**src/rtl/hand_shake_rx.sv**
```systemverilog
// Receiver end of the four-phase ready/ack CDC link, with a valid/ready downstream port.
// Build option HSK_RX_SKID_EN: 2-entry output FIFO instead of a single output register.
//
// state    | meaning
// IDLE     | ack low, waiting for synchronised ready with buffer space
// ACK_HIGH | word captured, ack held high until synchronised ready drops
module hand_shake_rx #(
  parameter int DATA_WIDTH = 32,
  parameter int CNT_WIDTH  = 16
) (
  input  logic                  iRxClk,
  input  logic                  iRstnRx,
  input  logic                  iTxRdy,
  input  logic [DATA_WIDTH-1:0] iTxData,
  input  logic                  iDataReady,
  output logic                  oRxAck,
  output logic                  oDataValid,
  output logic [DATA_WIDTH-1:0] oData,
  output logic [CNT_WIDTH-1:0]  oWordCnt
);

  typedef enum logic {
    ST_IDLE     = 1'b0,
    ST_ACK_HIGH = 1'b1
  } state_t;

  state_t               state_q, state_d;
  logic                 rdy_meta_q, rdy_sync_q;
  logic                 ack_q, ack_d;
  logic [CNT_WIDTH-1:0] cnt_q, cnt_d;
  logic                 has_space;
  logic                 capture;
  logic                 drain;

  // Only the ready level crosses domains; data is sampled once ready is seen synchronised.
  always_ff @(posedge iRxClk or negedge iRstnRx) begin
    if (!iRstnRx) begin
      rdy_meta_q <= 1'b0;
      rdy_sync_q <= 1'b0;
    end else begin
      rdy_meta_q <= iTxRdy;
      rdy_sync_q <= rdy_meta_q;
    end
  end

  always_ff @(posedge iRxClk or negedge iRstnRx) begin
    if (!iRstnRx) begin
      state_q <= ST_IDLE;
      ack_q   <= 1'b0;
      cnt_q   <= '0;
    end else begin
      state_q <= state_d;
      ack_q   <= ack_d;
      cnt_q   <= cnt_d;
    end
  end

  always_comb begin
    state_d = state_q;
    case (state_q)
      ST_IDLE:     if (rdy_sync_q && has_space) state_d = ST_ACK_HIGH;
      ST_ACK_HIGH: if (!rdy_sync_q) state_d = ST_IDLE;
      default:     state_d = ST_IDLE;
    endcase
  end

  always_comb begin
    capture = (state_q == ST_IDLE) && rdy_sync_q && has_space;
    ack_d   = (state_d == ST_ACK_HIGH);
    cnt_d   = cnt_q + {{(CNT_WIDTH-1){1'b0}}, capture};
  end

  assign drain = oDataValid && iDataReady;

`ifdef HSK_RX_SKID_EN
  logic [DATA_WIDTH-1:0] mem_q [2];
  logic [DATA_WIDTH-1:0] mem_d [2];
  logic                  wr_ptr_q, wr_ptr_d;
  logic                  rd_ptr_q, rd_ptr_d;
  logic [1:0]            count_q, count_d;

  // Space is judged on the pre-drain occupancy, so a full FIFO never takes a word and pops in one cycle.
  assign has_space = (count_q != 2'd2);

  always_comb begin
    mem_d    = mem_q;
    wr_ptr_d = wr_ptr_q;
    rd_ptr_d = rd_ptr_q;
    count_d  = count_q;
    if (capture) begin
      mem_d[wr_ptr_q] = iTxData;
      wr_ptr_d        = ~wr_ptr_q;
    end
    if (drain) rd_ptr_d = ~rd_ptr_q;
    case ({capture, drain})
      2'b10:   count_d = count_q + 2'd1;
      2'b01:   count_d = count_q - 2'd1;
      default: count_d = count_q;
    endcase
  end

  always_ff @(posedge iRxClk or negedge iRstnRx) begin
    if (!iRstnRx) begin
      mem_q[0] <= '0;
      mem_q[1] <= '0;
      wr_ptr_q <= 1'b0;
      rd_ptr_q <= 1'b0;
      count_q  <= 2'd0;
    end else begin
      mem_q[0] <= mem_d[0];
      mem_q[1] <= mem_d[1];
      wr_ptr_q <= wr_ptr_d;
      rd_ptr_q <= rd_ptr_d;
      count_q  <= count_d;
    end
  end

  assign oDataValid = (count_q != 2'd0);
  assign oData      = mem_q[rd_ptr_q];
`else
  logic [DATA_WIDTH-1:0] data_q, data_d;
  logic                  valid_q, valid_d;

  assign has_space = !valid_q;

  always_comb begin
    data_d  = data_q;
    valid_d = valid_q;
    if (capture) begin
      data_d  = iTxData;
      valid_d = 1'b1;
    end else if (drain) begin
      valid_d = 1'b0;
    end
  end

  always_ff @(posedge iRxClk or negedge iRstnRx) begin
    if (!iRstnRx) begin
      data_q  <= '0;
      valid_q <= 1'b0;
    end else begin
      data_q  <= data_d;
      valid_q <= valid_d;
    end
  end

  assign oDataValid = valid_q;
  assign oData      = data_q;
`endif

  assign oRxAck   = ack_q;
  assign oWordCnt = cnt_q;

endmodule
```
**config.mk**
```make
export PLATFORM = ihp-sg13g2
export DESIGN_NAME = hand_shake_rx
export DESIGN_NICKNAME = d
export VERILOG_FILES = /design/src/rtl/hand_shake_rx.sv
export SDC_FILE = /design/constraint.sdc
export NUM_CORES = 1
export LEC_CHECK = 0
export BUFFER_PORTS_ARGS = -buffer_cell sg13g2_buf_2
export CORE_ASPECT_RATIO = 2
export CORE_UTILIZATION = 44
export CTS_CLUSTER_DIAMETER = 120
export DETAILED_ROUTE_END_ITERATION = 8
export PLACE_DENSITY = 0.83
export SLEW_MARGIN = 40
export SYNTH_ARGS = -nofsm -noshare
export SYNTH_HDL_FRONTEND = slang
export SYNTH_SLANG_ARGS = --single-unit
```
**constraint.sdc**
```tcl
create_clock -name iRxClk -period 1.1 [get_ports iRxClk]
set_clock_uncertainty 0.05 [all_clocks]
set_input_delay 0.055 -clock iRxClk [delete_from_list [all_inputs] [get_ports iRxClk]]
set_output_delay 0.055 -clock iRxClk [all_outputs]
set_load 0.005 [all_outputs]
```
* Word-level counts from Yosys, hierarchy flattened
Cells that the tools add are included.
Word-level totals: bits in registers 52, bits of input ports 36, output and inout port bits 50, word-level logic and storage cells 19
Cells by class: add/subtract/negate cells 1, mux-type cells 5, bitwise logic cells 1, reduce and logical (&&, ||, !) cells 6
Operators by type and width (number):
- adder 16 x 1 -> 16 bit | 1
- logical AND 1 bit | 4
- 2-to-1 mux 1 bit | 4
- one-hot mux 1 bit (2 select lines) | 1
- nonzero test 2 bit | 1
- logical NOT 1 bit | 1
- inverter 1 bit | 1

* Depth between registers and ports, before layout
Gate-level depths: netlist of the first run.
depth in word-level cells 4, depth in mapped cells 4, depth with buffers taken out 4

* Least setup slack after synthesis of the first run
No wires, ideal clock.
kind register to register, start point register cnt_q[2], in the netlist oWordCnt[2], end point register cnt_q[12], in the netlist oWordCnt[12], library setup time 123 ps, arrival 1001 ps, required time 927 ps, path slack -74 ps, stages on the path, launching flop included 5, path buffers 0, period minus slack after synthesis 1174 ps, path through dfrbpq_1 -> nand4_1 -> nor4_2 -> nand4_1 -> xnor2_1
Between the ends: longest elaborated chain between the ends 1
RTL lines:
- start, declared | RTL line 30 | logic [CNT_WIDTH-1:0] cnt_q, cnt_d;
- start signal, assigned | RTL line 54 | cnt_q <= cnt_d;
- adder 16 x 1 -> 16 bit | RTL line 70 | cnt_d = cnt_q + {{(CNT_WIDTH-1){1'b0}}, capture};
- named net cnt_d[12] | RTL line 30
The timed path passes the listed nets, and every way through them passes these cells. A chain may end at the register's enable or synchronous reset.

* Worst setup path in the final report of the first run
start point register cnt_q[0], in the netlist oWordCnt[0], end point register cnt_q[8], in the netlist oWordCnt[8]
The elaborated chain is that of the path after synthesis.

==> results of run 1 <==
-- logic make-up after synthesis --
kind of cell | share of synthesized area [%]
and+or+nand+nor | 7.08
AOI/OAI and AO/OA | 0.247
DFF | 69.5
xor gates and xnor gates | 6.33
muxes | 15.8
buffers and inverters | 1.04
-- cell type report --
class                   count  area, um^2
flip-flops and latches     52        2550
fillers                   333        2550
repair buffers            143        1590
multi-input cells          75        1090
clock buffers              12         152
clock inverters             4        21.8
inverters                   2        10.9
-- stage by stage --
step / power [uW] / setup TNS, ns / util, %
finish: 5010 / 0 / 68.0
global route: 5210 / -0.203 / 68.0
CTS: 5000 / 0 / 67.6
detailed placement: 4200 / 0 / 58.4
floorplan: 3640 / -0.00222 / -
global placement: 4160 / 0 / 58.4
-- sequential cells by signal, indices dropped and copies added (netlist names) --
signal / cells
oWordCnt: 16
oRxAck: 1
rdy_meta_q: 1
rdy_sync_q: 1
oData: 32
oDataValid: 1
-- worst max-delay path, stage by stage, from the launching register on --
cell	delay, ns
dfrbpq_2	0.20
nand4_1	0.17
nor4_2	0.13
buf_1	0.15
nand3_1	0.12
xnor2_1	0.10
-- metal layers --
layer   track usage, %  share of wire, %
Metal3            8.66                35
Metal2            20.9                64
Metal4               0              0.60
Metal5               0                 0
-- power by group through the flow --
stage / clock network, uW / registers, uW / logic, uW
2_1_floorplan: 0 / 3330 / 311
5_1_grt: 819 / 3350 / 1040
3_3_place_gp: 0 / 3340 / 825
4_1_cts: 754 / 3320 / 922
3_5_place_dp: 0 / 3360 / 842
6_report: 732 / 3320 / 958
-- timing repair --
| item | 4_1_cts | 5_1_grt |
|---|---|---|
| setup buffers | 0 | 4 |
| hold buffers | 34 | 0 |
| setup endpoints to repair | 2 | 23 |
| pin swaps | 0 | 1 |
| gates resized for setup | 1 | 2 |
| endpoints found under the hold margin | 34 | 0 |
-- synthesized netlist by cell type (3+ instances only) --
| library cell | instances |
|---|---|
| mux2_1 | 32 |
| buf_2 | 3 |
| nand4_1 | 3 |
| nand2_1 | 6 |
| nand3_1 | 4 |
| xnor2_1 | 13 |
| dfrbpq_1 | 52 |
| nand2b_1 | 3 |
| xor2_1 | 3 |
-- how the worst min path moves through the flow --
stage / start / endpoint / slack, ns / depth (start not counted)
finish: iRstnRx / oData[12] / 0.03 / 1
global placement: iTxRdy / rdy_meta_q / 0.1 / 1
detailed placement: iTxRdy / rdy_meta_q / 0.1 / 1
global route: iRstnRx / oData[12] / 0.01 / 1
floorplan: iTxRdy / rdy_meta_q / 0.04 / 0
CTS: iRstnRx / oData[12] / 0.02 / 1
==> flow_metrics.tcl, run 1 <==
set metrics [dict create \
    crit_path_start "oWordCnt[0]" \
    first_global_vias 1584 \
    worst-r2r-cell-count 5 \
    wl_per_cell_um 27.6 \
    final_cells 288 \
    firstDrtPassIters 4 \
    drt-total-wl_mm 7.94 \
    min_period_ns 1.04 \
    die_w_um 99.6 \
    placed_cells 234 \
    grt_overflow 0 \
    cp_max_fo 4 \
    detail-route-antenna-nets 0 \
    power_density_nw_per_um2 924 \
    die_h_um 164 \
    synthDistinctLibCells 18 \
    io_pins 86 \
    place_ws_ns 0.00906 \
    pwr-share-clk_pct 14.6 \
    crit_type "register to register" \
    cts_buffers 9 \
    syn_area_um2 3670 \
    htree_levels 3 \
    fin_crit_sh_pct 95.0 \
    antenna_found_initial 0 \
    wl_metal4_um 48 \
    worst_pin_slew_ns 0.233 \
    start_util_pct 46.0 \
    r2r_end "oWordCnt[8]" \
    ys_ff_latch 52 \
    ir_drop_uv 15700 \
    post-route-cell-area_um2 5420 \
    final_common_cell "buf_2" \
    fin_nets 319 \
    cts.path.max_buffers 2 \
    avgSynthCellArea_um2 27.8 \
    cp-start-kind "register" \
    crit_path_end "oWordCnt[8]" \
    rsz0062_at_grt "true" \
    status "complete, no violations" \
    layout.cells.most_common_list "89 x buf_2, 48 x dfrbpq_1, 34 x dlygate4sd3_1" \
    swShare_pct 18.2 \
    numPortBuffers 85 \
    dp_hpwl_mm 6.01 \
    synth.area.top_cells "dfrbpq_1 69%, mux2_1 16%, xnor2_1 5.1%" \
    internal-power_uw 4090 \
    worstPathRequired_ns 1.16 \
    p_switching_uw 913 \
    grt_pass1_wl_mm 11.8 \
    whs_ns 0.0305 \
    p_leak_uw 0.212 \
    cts_tree "done" \
    postPlaceCellArea_um2 4650 \
    syn_nets 168 \
    r2r_slack_ns 0.06 \
    cts.sinks 52 \
    ys.flop_type "dfrbpq_1" \
    finalWorstSetupSlack_ns 0.0555 \
    netlist_instances 132 \
    pwr-share-seq_pct 66.2 \
    tap-cell-count 0 \
    clkLatencyLatePin_ns 0.23 \
    synth_seq_area_share_pct 69.5 \
    clock_tree.root_cell "buf_4" \
    arrival_ns 1.11 \
    diodes 0 \
    track_usage_pct 7.05 \
    grt_max_degree 9 \
    maxCapViolCount 0 \
    coreArea_um2 7960 \
    clock.fmax_mhz 957 \
    timing.slew.headroom_pct 90.7 \
    clkTransAtPathRegs_ns 0.05 \
    wl_metal3_mm 2.80 \
    drc 0 \
    cp-end-kind "register" \
    area_growth_syn_to_layout_pct 47.7 \
    synth_top_cell_area_share_pct 69.5 \
    combPwrFrac_pct 19.1 \
    r2r-start "oWordCnt[0]" \
    finalSetupViolCount 0 \
    gp_congestion 0.543 \
    synth_top_area_cell "dfrbpq_1" \
    vias_per_cell 5.22 \
    slew_viol_final 0 \
    drive_above_1_share_pct 38.9 \
    drt_iter0_drc 87 \
    worstHoldPathType "primary input to asynchronous set/reset pin" \
    placementRows 33 \
    fanout_violations 0 \
    vias 1502 \
    drt-metal2-wl_mm 5.10 \
    hold_viol 0 \
    die_area_um2 16300 \
    yosys_warnings 1 \
]
Note: power is estimated with default switching activity, not from simulation.
==> run 2: changes to the inputs <==
--- a/config.mk
+++ b/config.mk
@@ -6,11 +6,10 @@
 export NUM_CORES = 1
 export LEC_CHECK = 0
 export BUFFER_PORTS_ARGS = -buffer_cell sg13g2_buf_2
-export CORE_ASPECT_RATIO = 2
-export CORE_UTILIZATION = 44
+export CORE_UTILIZATION = 49
 export CTS_CLUSTER_DIAMETER = 120
 export DETAILED_ROUTE_END_ITERATION = 8
-export PLACE_DENSITY = 0.83
+export PLACE_DENSITY = 0.87
 export SLEW_MARGIN = 40
 export SYNTH_ARGS = -nofsm -noshare
 export SYNTH_HDL_FRONTEND = slang
==> constraint.sdc (replaced) <==
create_clock -name iRxClk -period 1.2 [get_ports iRxClk]
set_clock_uncertainty 0.05 [all_clocks]
set_input_delay 0.06 -clock iRxClk [delete_from_list [all_inputs] [get_ports iRxClk]]
set_output_delay 0.06 -clock iRxClk [all_outputs]
set_load 0.005 [all_outputs]
==> run 2 against run 1 <==
Effect of this change:
- sequential share of layout area increased by 0.81 points
- clock-buffer cell count decreased by 3
- via count decreased by 3.8%
- critical path type unchanged
- largest cell class unchanged
- largest power group unchanged
==> flow_metrics.tcl, run 2 (synthesized netlist as in run 1, its figures left out) <==
set metrics [dict create \
    status "complete, no violations" \
    slew_viol_final 0 \
    clkTransAtPathRegs_ns 0.05 \
    worstHoldPathType "primary input to asynchronous set/reset pin" \
    fill_cells 275 \
    worstPathRequired_ns 1.26 \
    power_density_nw_per_um2 847 \
    grt_pass1_wl_mm 11.4 \
    clkLatencyLatePin_ns 0.23 \
    cts_buffers 9 \
    wl_per_cell_um 27.5 \
    design_power_total_uw 4500 \
    tap-cell-count 0 \
    worst_pin_slew_ns 0.244 \
    hold_viol 0 \
    path_cells "nand2b_1 > nor4_2 > buf_2 > nand3_1 > xnor2_1" \
    timing.slew.headroom_pct 90.3 \
    r2r-start "oDataValid" \
    p_leak_uw 0.165 \
    crit_type "register to register" \
    drive_above_1_share_pct 36.4 \
    finalSetupViolCount 0 \
    track_usage_pct 7.36 \
    drt-total-wl_mm 7.79 \
    clock_tree.root_cell "buf_4" \
    largest_reg_flops 32 \
    die_w_um 122 \
    finalSetupTns_ns 0 \
    ir_drop_uv 6530 \
    gp_congestion 0.586 \
    maxCapViolCount 0 \
    grt_overflow 0 \
    die_area_um2 14800 \
    numPortBuffers 85 \
    cp_max_fo 6 \
    antenna_found_initial 0 \
    detail-route-antenna-nets 0 \
    r2r_end "oWordCnt[8]" \
    vias_per_cell 5.11 \
    start_util_pct 51.3 \
    finish.utilization_pct 74.3 \
    grt_max_degree 9 \
    drc 0 \
    firstDrtPassIters 4 \
    cts_tree "done" \
    drt_iter0_drc 38 \
    cp-end-kind "register" \
    cts.sinks 52 \
    vias 1445 \
    die_h_um 122 \
    fin_nets 317 \
    area_growth_syn_to_layout_pct 44.8 \
    dp_hpwl_mm 5.42 \
    rsz0062_at_grt "false" \
    clock.fmax_mhz 885 \
    placementRows 22 \
    cts.path.max_buffers 2 \
    io_pins 86 \
    fanout_violations 0 \
    arrival_ns 1.19 \
    r2r_slack_ns 0.07 \
    diodes 0 \
    htree_levels 3 \
    min_period_ns 1.13 \
    first_global_vias 1573 \
    cpMaxStageDelayCell "dfrbpq_1" \
    layout.cells.most_common_list "90 x buf_2, 52 x dfrbpq_1, 34 x dlygate4sd3_1" \
    cp-start-kind "register" \
    worst-r2r-cell-count 5 \
    fin_crit_sh_pct 94.2 \
    coreArea_um2 7150 \
    final_common_cell "buf_2" \
    cp_slowest_stage_delay_ns 0.22 \
]
## run 2: cell types whose count changed in the layout (fill, tap and decap cells not counted)
cell,before,now
nor2_1,0,1
dfrbpq_1,48,52
dfrbpq_2,4,0
buf_1,17,15
buf_4,11,10
buf_2,89,90
nor2_2,1,0
nand2b_2,2,1
nand2b_1,2,3
buf_8,4,1
## run 2: per-layer routing
layer	track usage [%]	routed length (um)	share of wire, %	vias to the layer above
Metal5	0	0	0	-
Metal4	0	75	0.96	0
Metal3	10.0	2990	38	15
Metal2	20.7	4730	61	631
Metal1	-	-	-	799
## run 2: report_power, final
part	total (uW)	switching, uW	internal (uW)
Clock	630	344	286
Sequential	3010	144	2860
Combinational	861	319	542
Total	4500	807	3690
## run 2: critical path, delay by kind of cell, from the launching register on
kind | cells | cell delay [ns]
xor+xnor | 1 | 0.11
simple gates | 3 | 0.46
flops | 1 | 0.22
buf+inv | 1 | 0.17
## run 2: repair_timing
item | 4_1_cts | 5_1_grt
resized for setup | 0 | 1
endpoints found under the setup margin | 0 | 5
setup buffers | 0 | 2
hold buffers | 34 | 0
hold endpoints to repair | 34 | 0
## run 2: area by class of cell
| type | instances | area [um^2] | share of cell area [%] |
|---|---|---|---|
| sequential | 52 | 2550 | 48.0 |
| timing repair buffer | 141 | 1520 | 28.6 |
| multi-input combinational | 75 | 1080 | 20.4 |
| clock buffer | 9 | 131 | 2.46 |
| clock inverter | 4 | 21.8 | 0.410 |
| inverter | 2 | 10.9 | 0.205 |
## run 2: how the worst max path moves through the flow
stage,from,end,cells past startpoint
finish,oDataValid,oWordCnt[8],5
global route,oDataValid,oWordCnt[8],5
CTS,oWordCnt[3],oWordCnt[8],5
detailed placement,oWordCnt[3],oWordCnt[8],5
global placement,oWordCnt[3],oWordCnt[8],5
floorplan,oWordCnt[2],oWordCnt[12],4
## run 2: per-stage QoR
step | std cells | hold slack [ns] | instance area (um^2) | setup WS [ns]
2_1_floorplan | 132 | 0.0422 | 3670 | 0.0258
3_3_place_gp | 234 | 0.102 | 4580 | 0.0895
3_5_place_dp | 234 | 0.105 | 4580 | 0.00927
4_1_cts | 281 | 0.0166 | 5290 | 0.0104
5_1_grt | 283 | 0.00656 | 5310 | 0.00651
6_report | 283 | 0.0208 | 5310 | 0.0696
==> run 3: changes to the inputs <==
--- a/config.mk
+++ b/config.mk
@@ -6,10 +6,10 @@
 export NUM_CORES = 1
 export LEC_CHECK = 0
 export BUFFER_PORTS_ARGS = -buffer_cell sg13g2_buf_2
-export CORE_UTILIZATION = 49
+export CORE_UTILIZATION = 50
 export CTS_CLUSTER_DIAMETER = 120
 export DETAILED_ROUTE_END_ITERATION = 8
-export PLACE_DENSITY = 0.87
+export PLACE_DENSITY = 0.89
 export SLEW_MARGIN = 40
 export SYNTH_ARGS = -nofsm -noshare
 export SYNTH_HDL_FRONTEND = slang
==> constraint.sdc (replaced) <==
create_clock -name iRxClk -period 1.5 [get_ports iRxClk]
set_clock_uncertainty 0.05 [all_clocks]
set_input_delay 0.075 -clock iRxClk [delete_from_list [all_inputs] [get_ports iRxClk]]
set_output_delay 0.075 -clock iRxClk [all_outputs]
set_load 0.05 [all_outputs]
==> run 3 against run 2 <==
Effect of this change:
- cell area decreased by 1.2%
- sequential share of layout area increased by 0.60 points
- core utilization decreased by 0.085 points
- non-clock buffer count decreased by 5
- clock power decreased by 17%
- hold slack improved by 0.0070 ns
- first-iteration DRC count increased by 63%
- sequential power decreased by 19%
- routed wire length increased by 3.6%
- critical path depth unchanged
- final cell count decreased by 1.8%
- highest routed layer unchanged
==> flow_metrics.tcl, run 3 (synthesized netlist as in run 1, its figures left out) <==
set metrics [dict create \
    drt_iter0_drc 62 \
    clkLatencyLatePin_ns 0.23 \
    vias 1493 \
    htree_levels 3 \
    tap-cell-count 0 \
    crit_type "register to register" \
    status "complete, no violations" \
    cts.path.max_buffers 2 \
    largest_reg_flops 32 \
    final_cells 278 \
    cts.sinks 52 \
    clkTransAtPathRegs_ns 0.05 \
    grt_pass1_wl_mm 12.0 \
    finalSetupTns_ns 0 \
    fin_nets 312 \
    cp_slowest_stage_delay_ns 0.27 \
    fin_crit_sh_pct 84.4 \
    fanout_violations 0 \
    io_pins 86 \
    firstDrtPassIters 4 \
    path_delay_family "simple AND/OR/NAND/NOR gates" \
    fill_cells 270 \
    cp-end-kind "register" \
    path_cells "nand4_1 > nor4_2 > buf_1 > nand3_1 > xnor2_1" \
    gp_congestion 0.554 \
    placed_cells 231 \
    die_w_um 121 \
    final_common_cell "buf_2" \
    clock.fmax_mhz 790 \
    detail-route-antenna-nets 0 \
    worstPathRequired_ns 1.56 \
    worst_pin_slew_ns 0.233 \
    cp.buffers_inverters 1 \
    cp_max_fo 6 \
    start_util_pct 51.9 \
    power_density_nw_per_um2 788 \
    vias_per_cell 5.37 \
    arrival_ns 1.33 \
    area_growth_syn_to_layout_pct 43.0 \
    coreArea_um2 7070 \
    placementRows 22 \
    timing.slew.headroom_pct 90.7 \
    grt_overflow 0 \
    worstHoldPathType "primary input to asynchronous set/reset pin" \
    drc 0 \
    dp_hpwl_mm 5.54 \
    postPlaceCellArea_um2 4540 \
    die_h_um 121 \
    diodes 0 \
    post-route-cell-area_um2 5250 \
    cp-start-kind "register" \
    maxCapViolCount 0 \
    track_usage_pct 7.85 \
    cts_buffers 9 \
    slew_viol_final 0 \
    ir_drop_uv 5290 \
    grt_max_degree 9 \
    first_global_vias 1643 \
    p_leak_uw 0.163 \
    drt-total-wl_mm 8.08 \
    cts_tree "done" \
    die_area_um2 14600 \
    antenna_found_initial 0 \
    postCtsResizedCells 0 \
    hold_viol 0 \
    drive_above_1_share_pct 35.3 \
    wl_per_cell_um 29.0 \
    numPortBuffers 85 \
    worst-r2r-cell-count 5 \
    finalSetupViolCount 0 \
    layout.cells.most_common_list "87 x buf_2, 52 x dfrbpq_1, 34 x dlygate4sd3_1" \
    clock_tree.root_cell "buf_4" \
    min_period_ns 1.27 \
    cp.depth 5 \
    rsz0062_at_grt "false" \
    cpMaxStageDelayCell "nor4_2" \
]
-- run 3: cell types whose count changed in the layout (fill, tap and decap cells not counted), sizes merged --
cell / previous run / this run
buf: 116 / 111
-- run 3: per-layer routing --
metal   vias to the layer above  routed length, um  global-route usage, %  share of wire [%]
Metal1                      788                  -                      -                  -
Metal2                      690               4910                   22.5                 61
Metal3                       15               3060                   10.4                 38
Metal4                        0                107                      0                1.3
Metal5                        -                  0                      0                  0
-- run 3: worst register-to-register path, stage by stage (launching register included) --
cell and delay, ns:
dfrbpq_1 0.23, nand4_1 0.18, nor4_2 0.27, buf_1 0.19, nand3_1 0.12, xnor2_1 0.11
-- run 3: layout make-up --
| class | count | area [um^2] | share of cell area, % |
|---|---|---|---|
| Clock buffer | 9 | 131 | 2.49 |
| Clock inverter | 4 | 21.8 | 0.415 |
| Inverter | 2 | 10.9 | 0.208 |
| Multi-Input combinational cell | 75 | 1080 | 20.6 |
| Sequential cell | 52 | 2550 | 48.6 |
| Timing Repair Buffer | 136 | 1450 | 27.7 |
-- run 3: stage by stage --
step	total power, uW	hold WS [ns]	utilization, %	setup slack [ns]
final	4130	0.0278	74.2	0.233
after global routing	4280	0.00697	74.2	0.113
after CTS	4140	0.0180	74.2	0.232
after detailed placement	3580	0.123	64.2	0.240
after global placement	3550	0.117	64.2	0.314
after floorplan	3190	0.0572	-	0.140
-- run 3: final timing paths --
check                            startpoint           end  slack [ns]
min in group iRxClk              rdy_meta_q    rdy_sync_q        0.15
worst min-delay path                iRstnRx     oData[12]        0.03
worst max-delay path            oWordCnt[2]  oWordCnt[10]        0.23
max in group asynchronous           iRstnRx  oWordCnt[11]        0.86
worst max register to register  oWordCnt[2]  oWordCnt[10]        0.23
worst min register to register   rdy_meta_q    rdy_sync_q        0.15
-- run 3: what timing repair did --
| action | in CTS | in global routing |
|---|---|---|
| hold endpoints to repair | 34 | 0 |
| hold buffers | 34 | 0 |
| setup buffers | 0 | 0 |
-- run 3: power by group --
group | total, uW | switching, uW | internal [uW]
sequential | 2430 | 142 | 2290
clock | 520 | 291 | 229
combinational | 1180 | 753 | 425
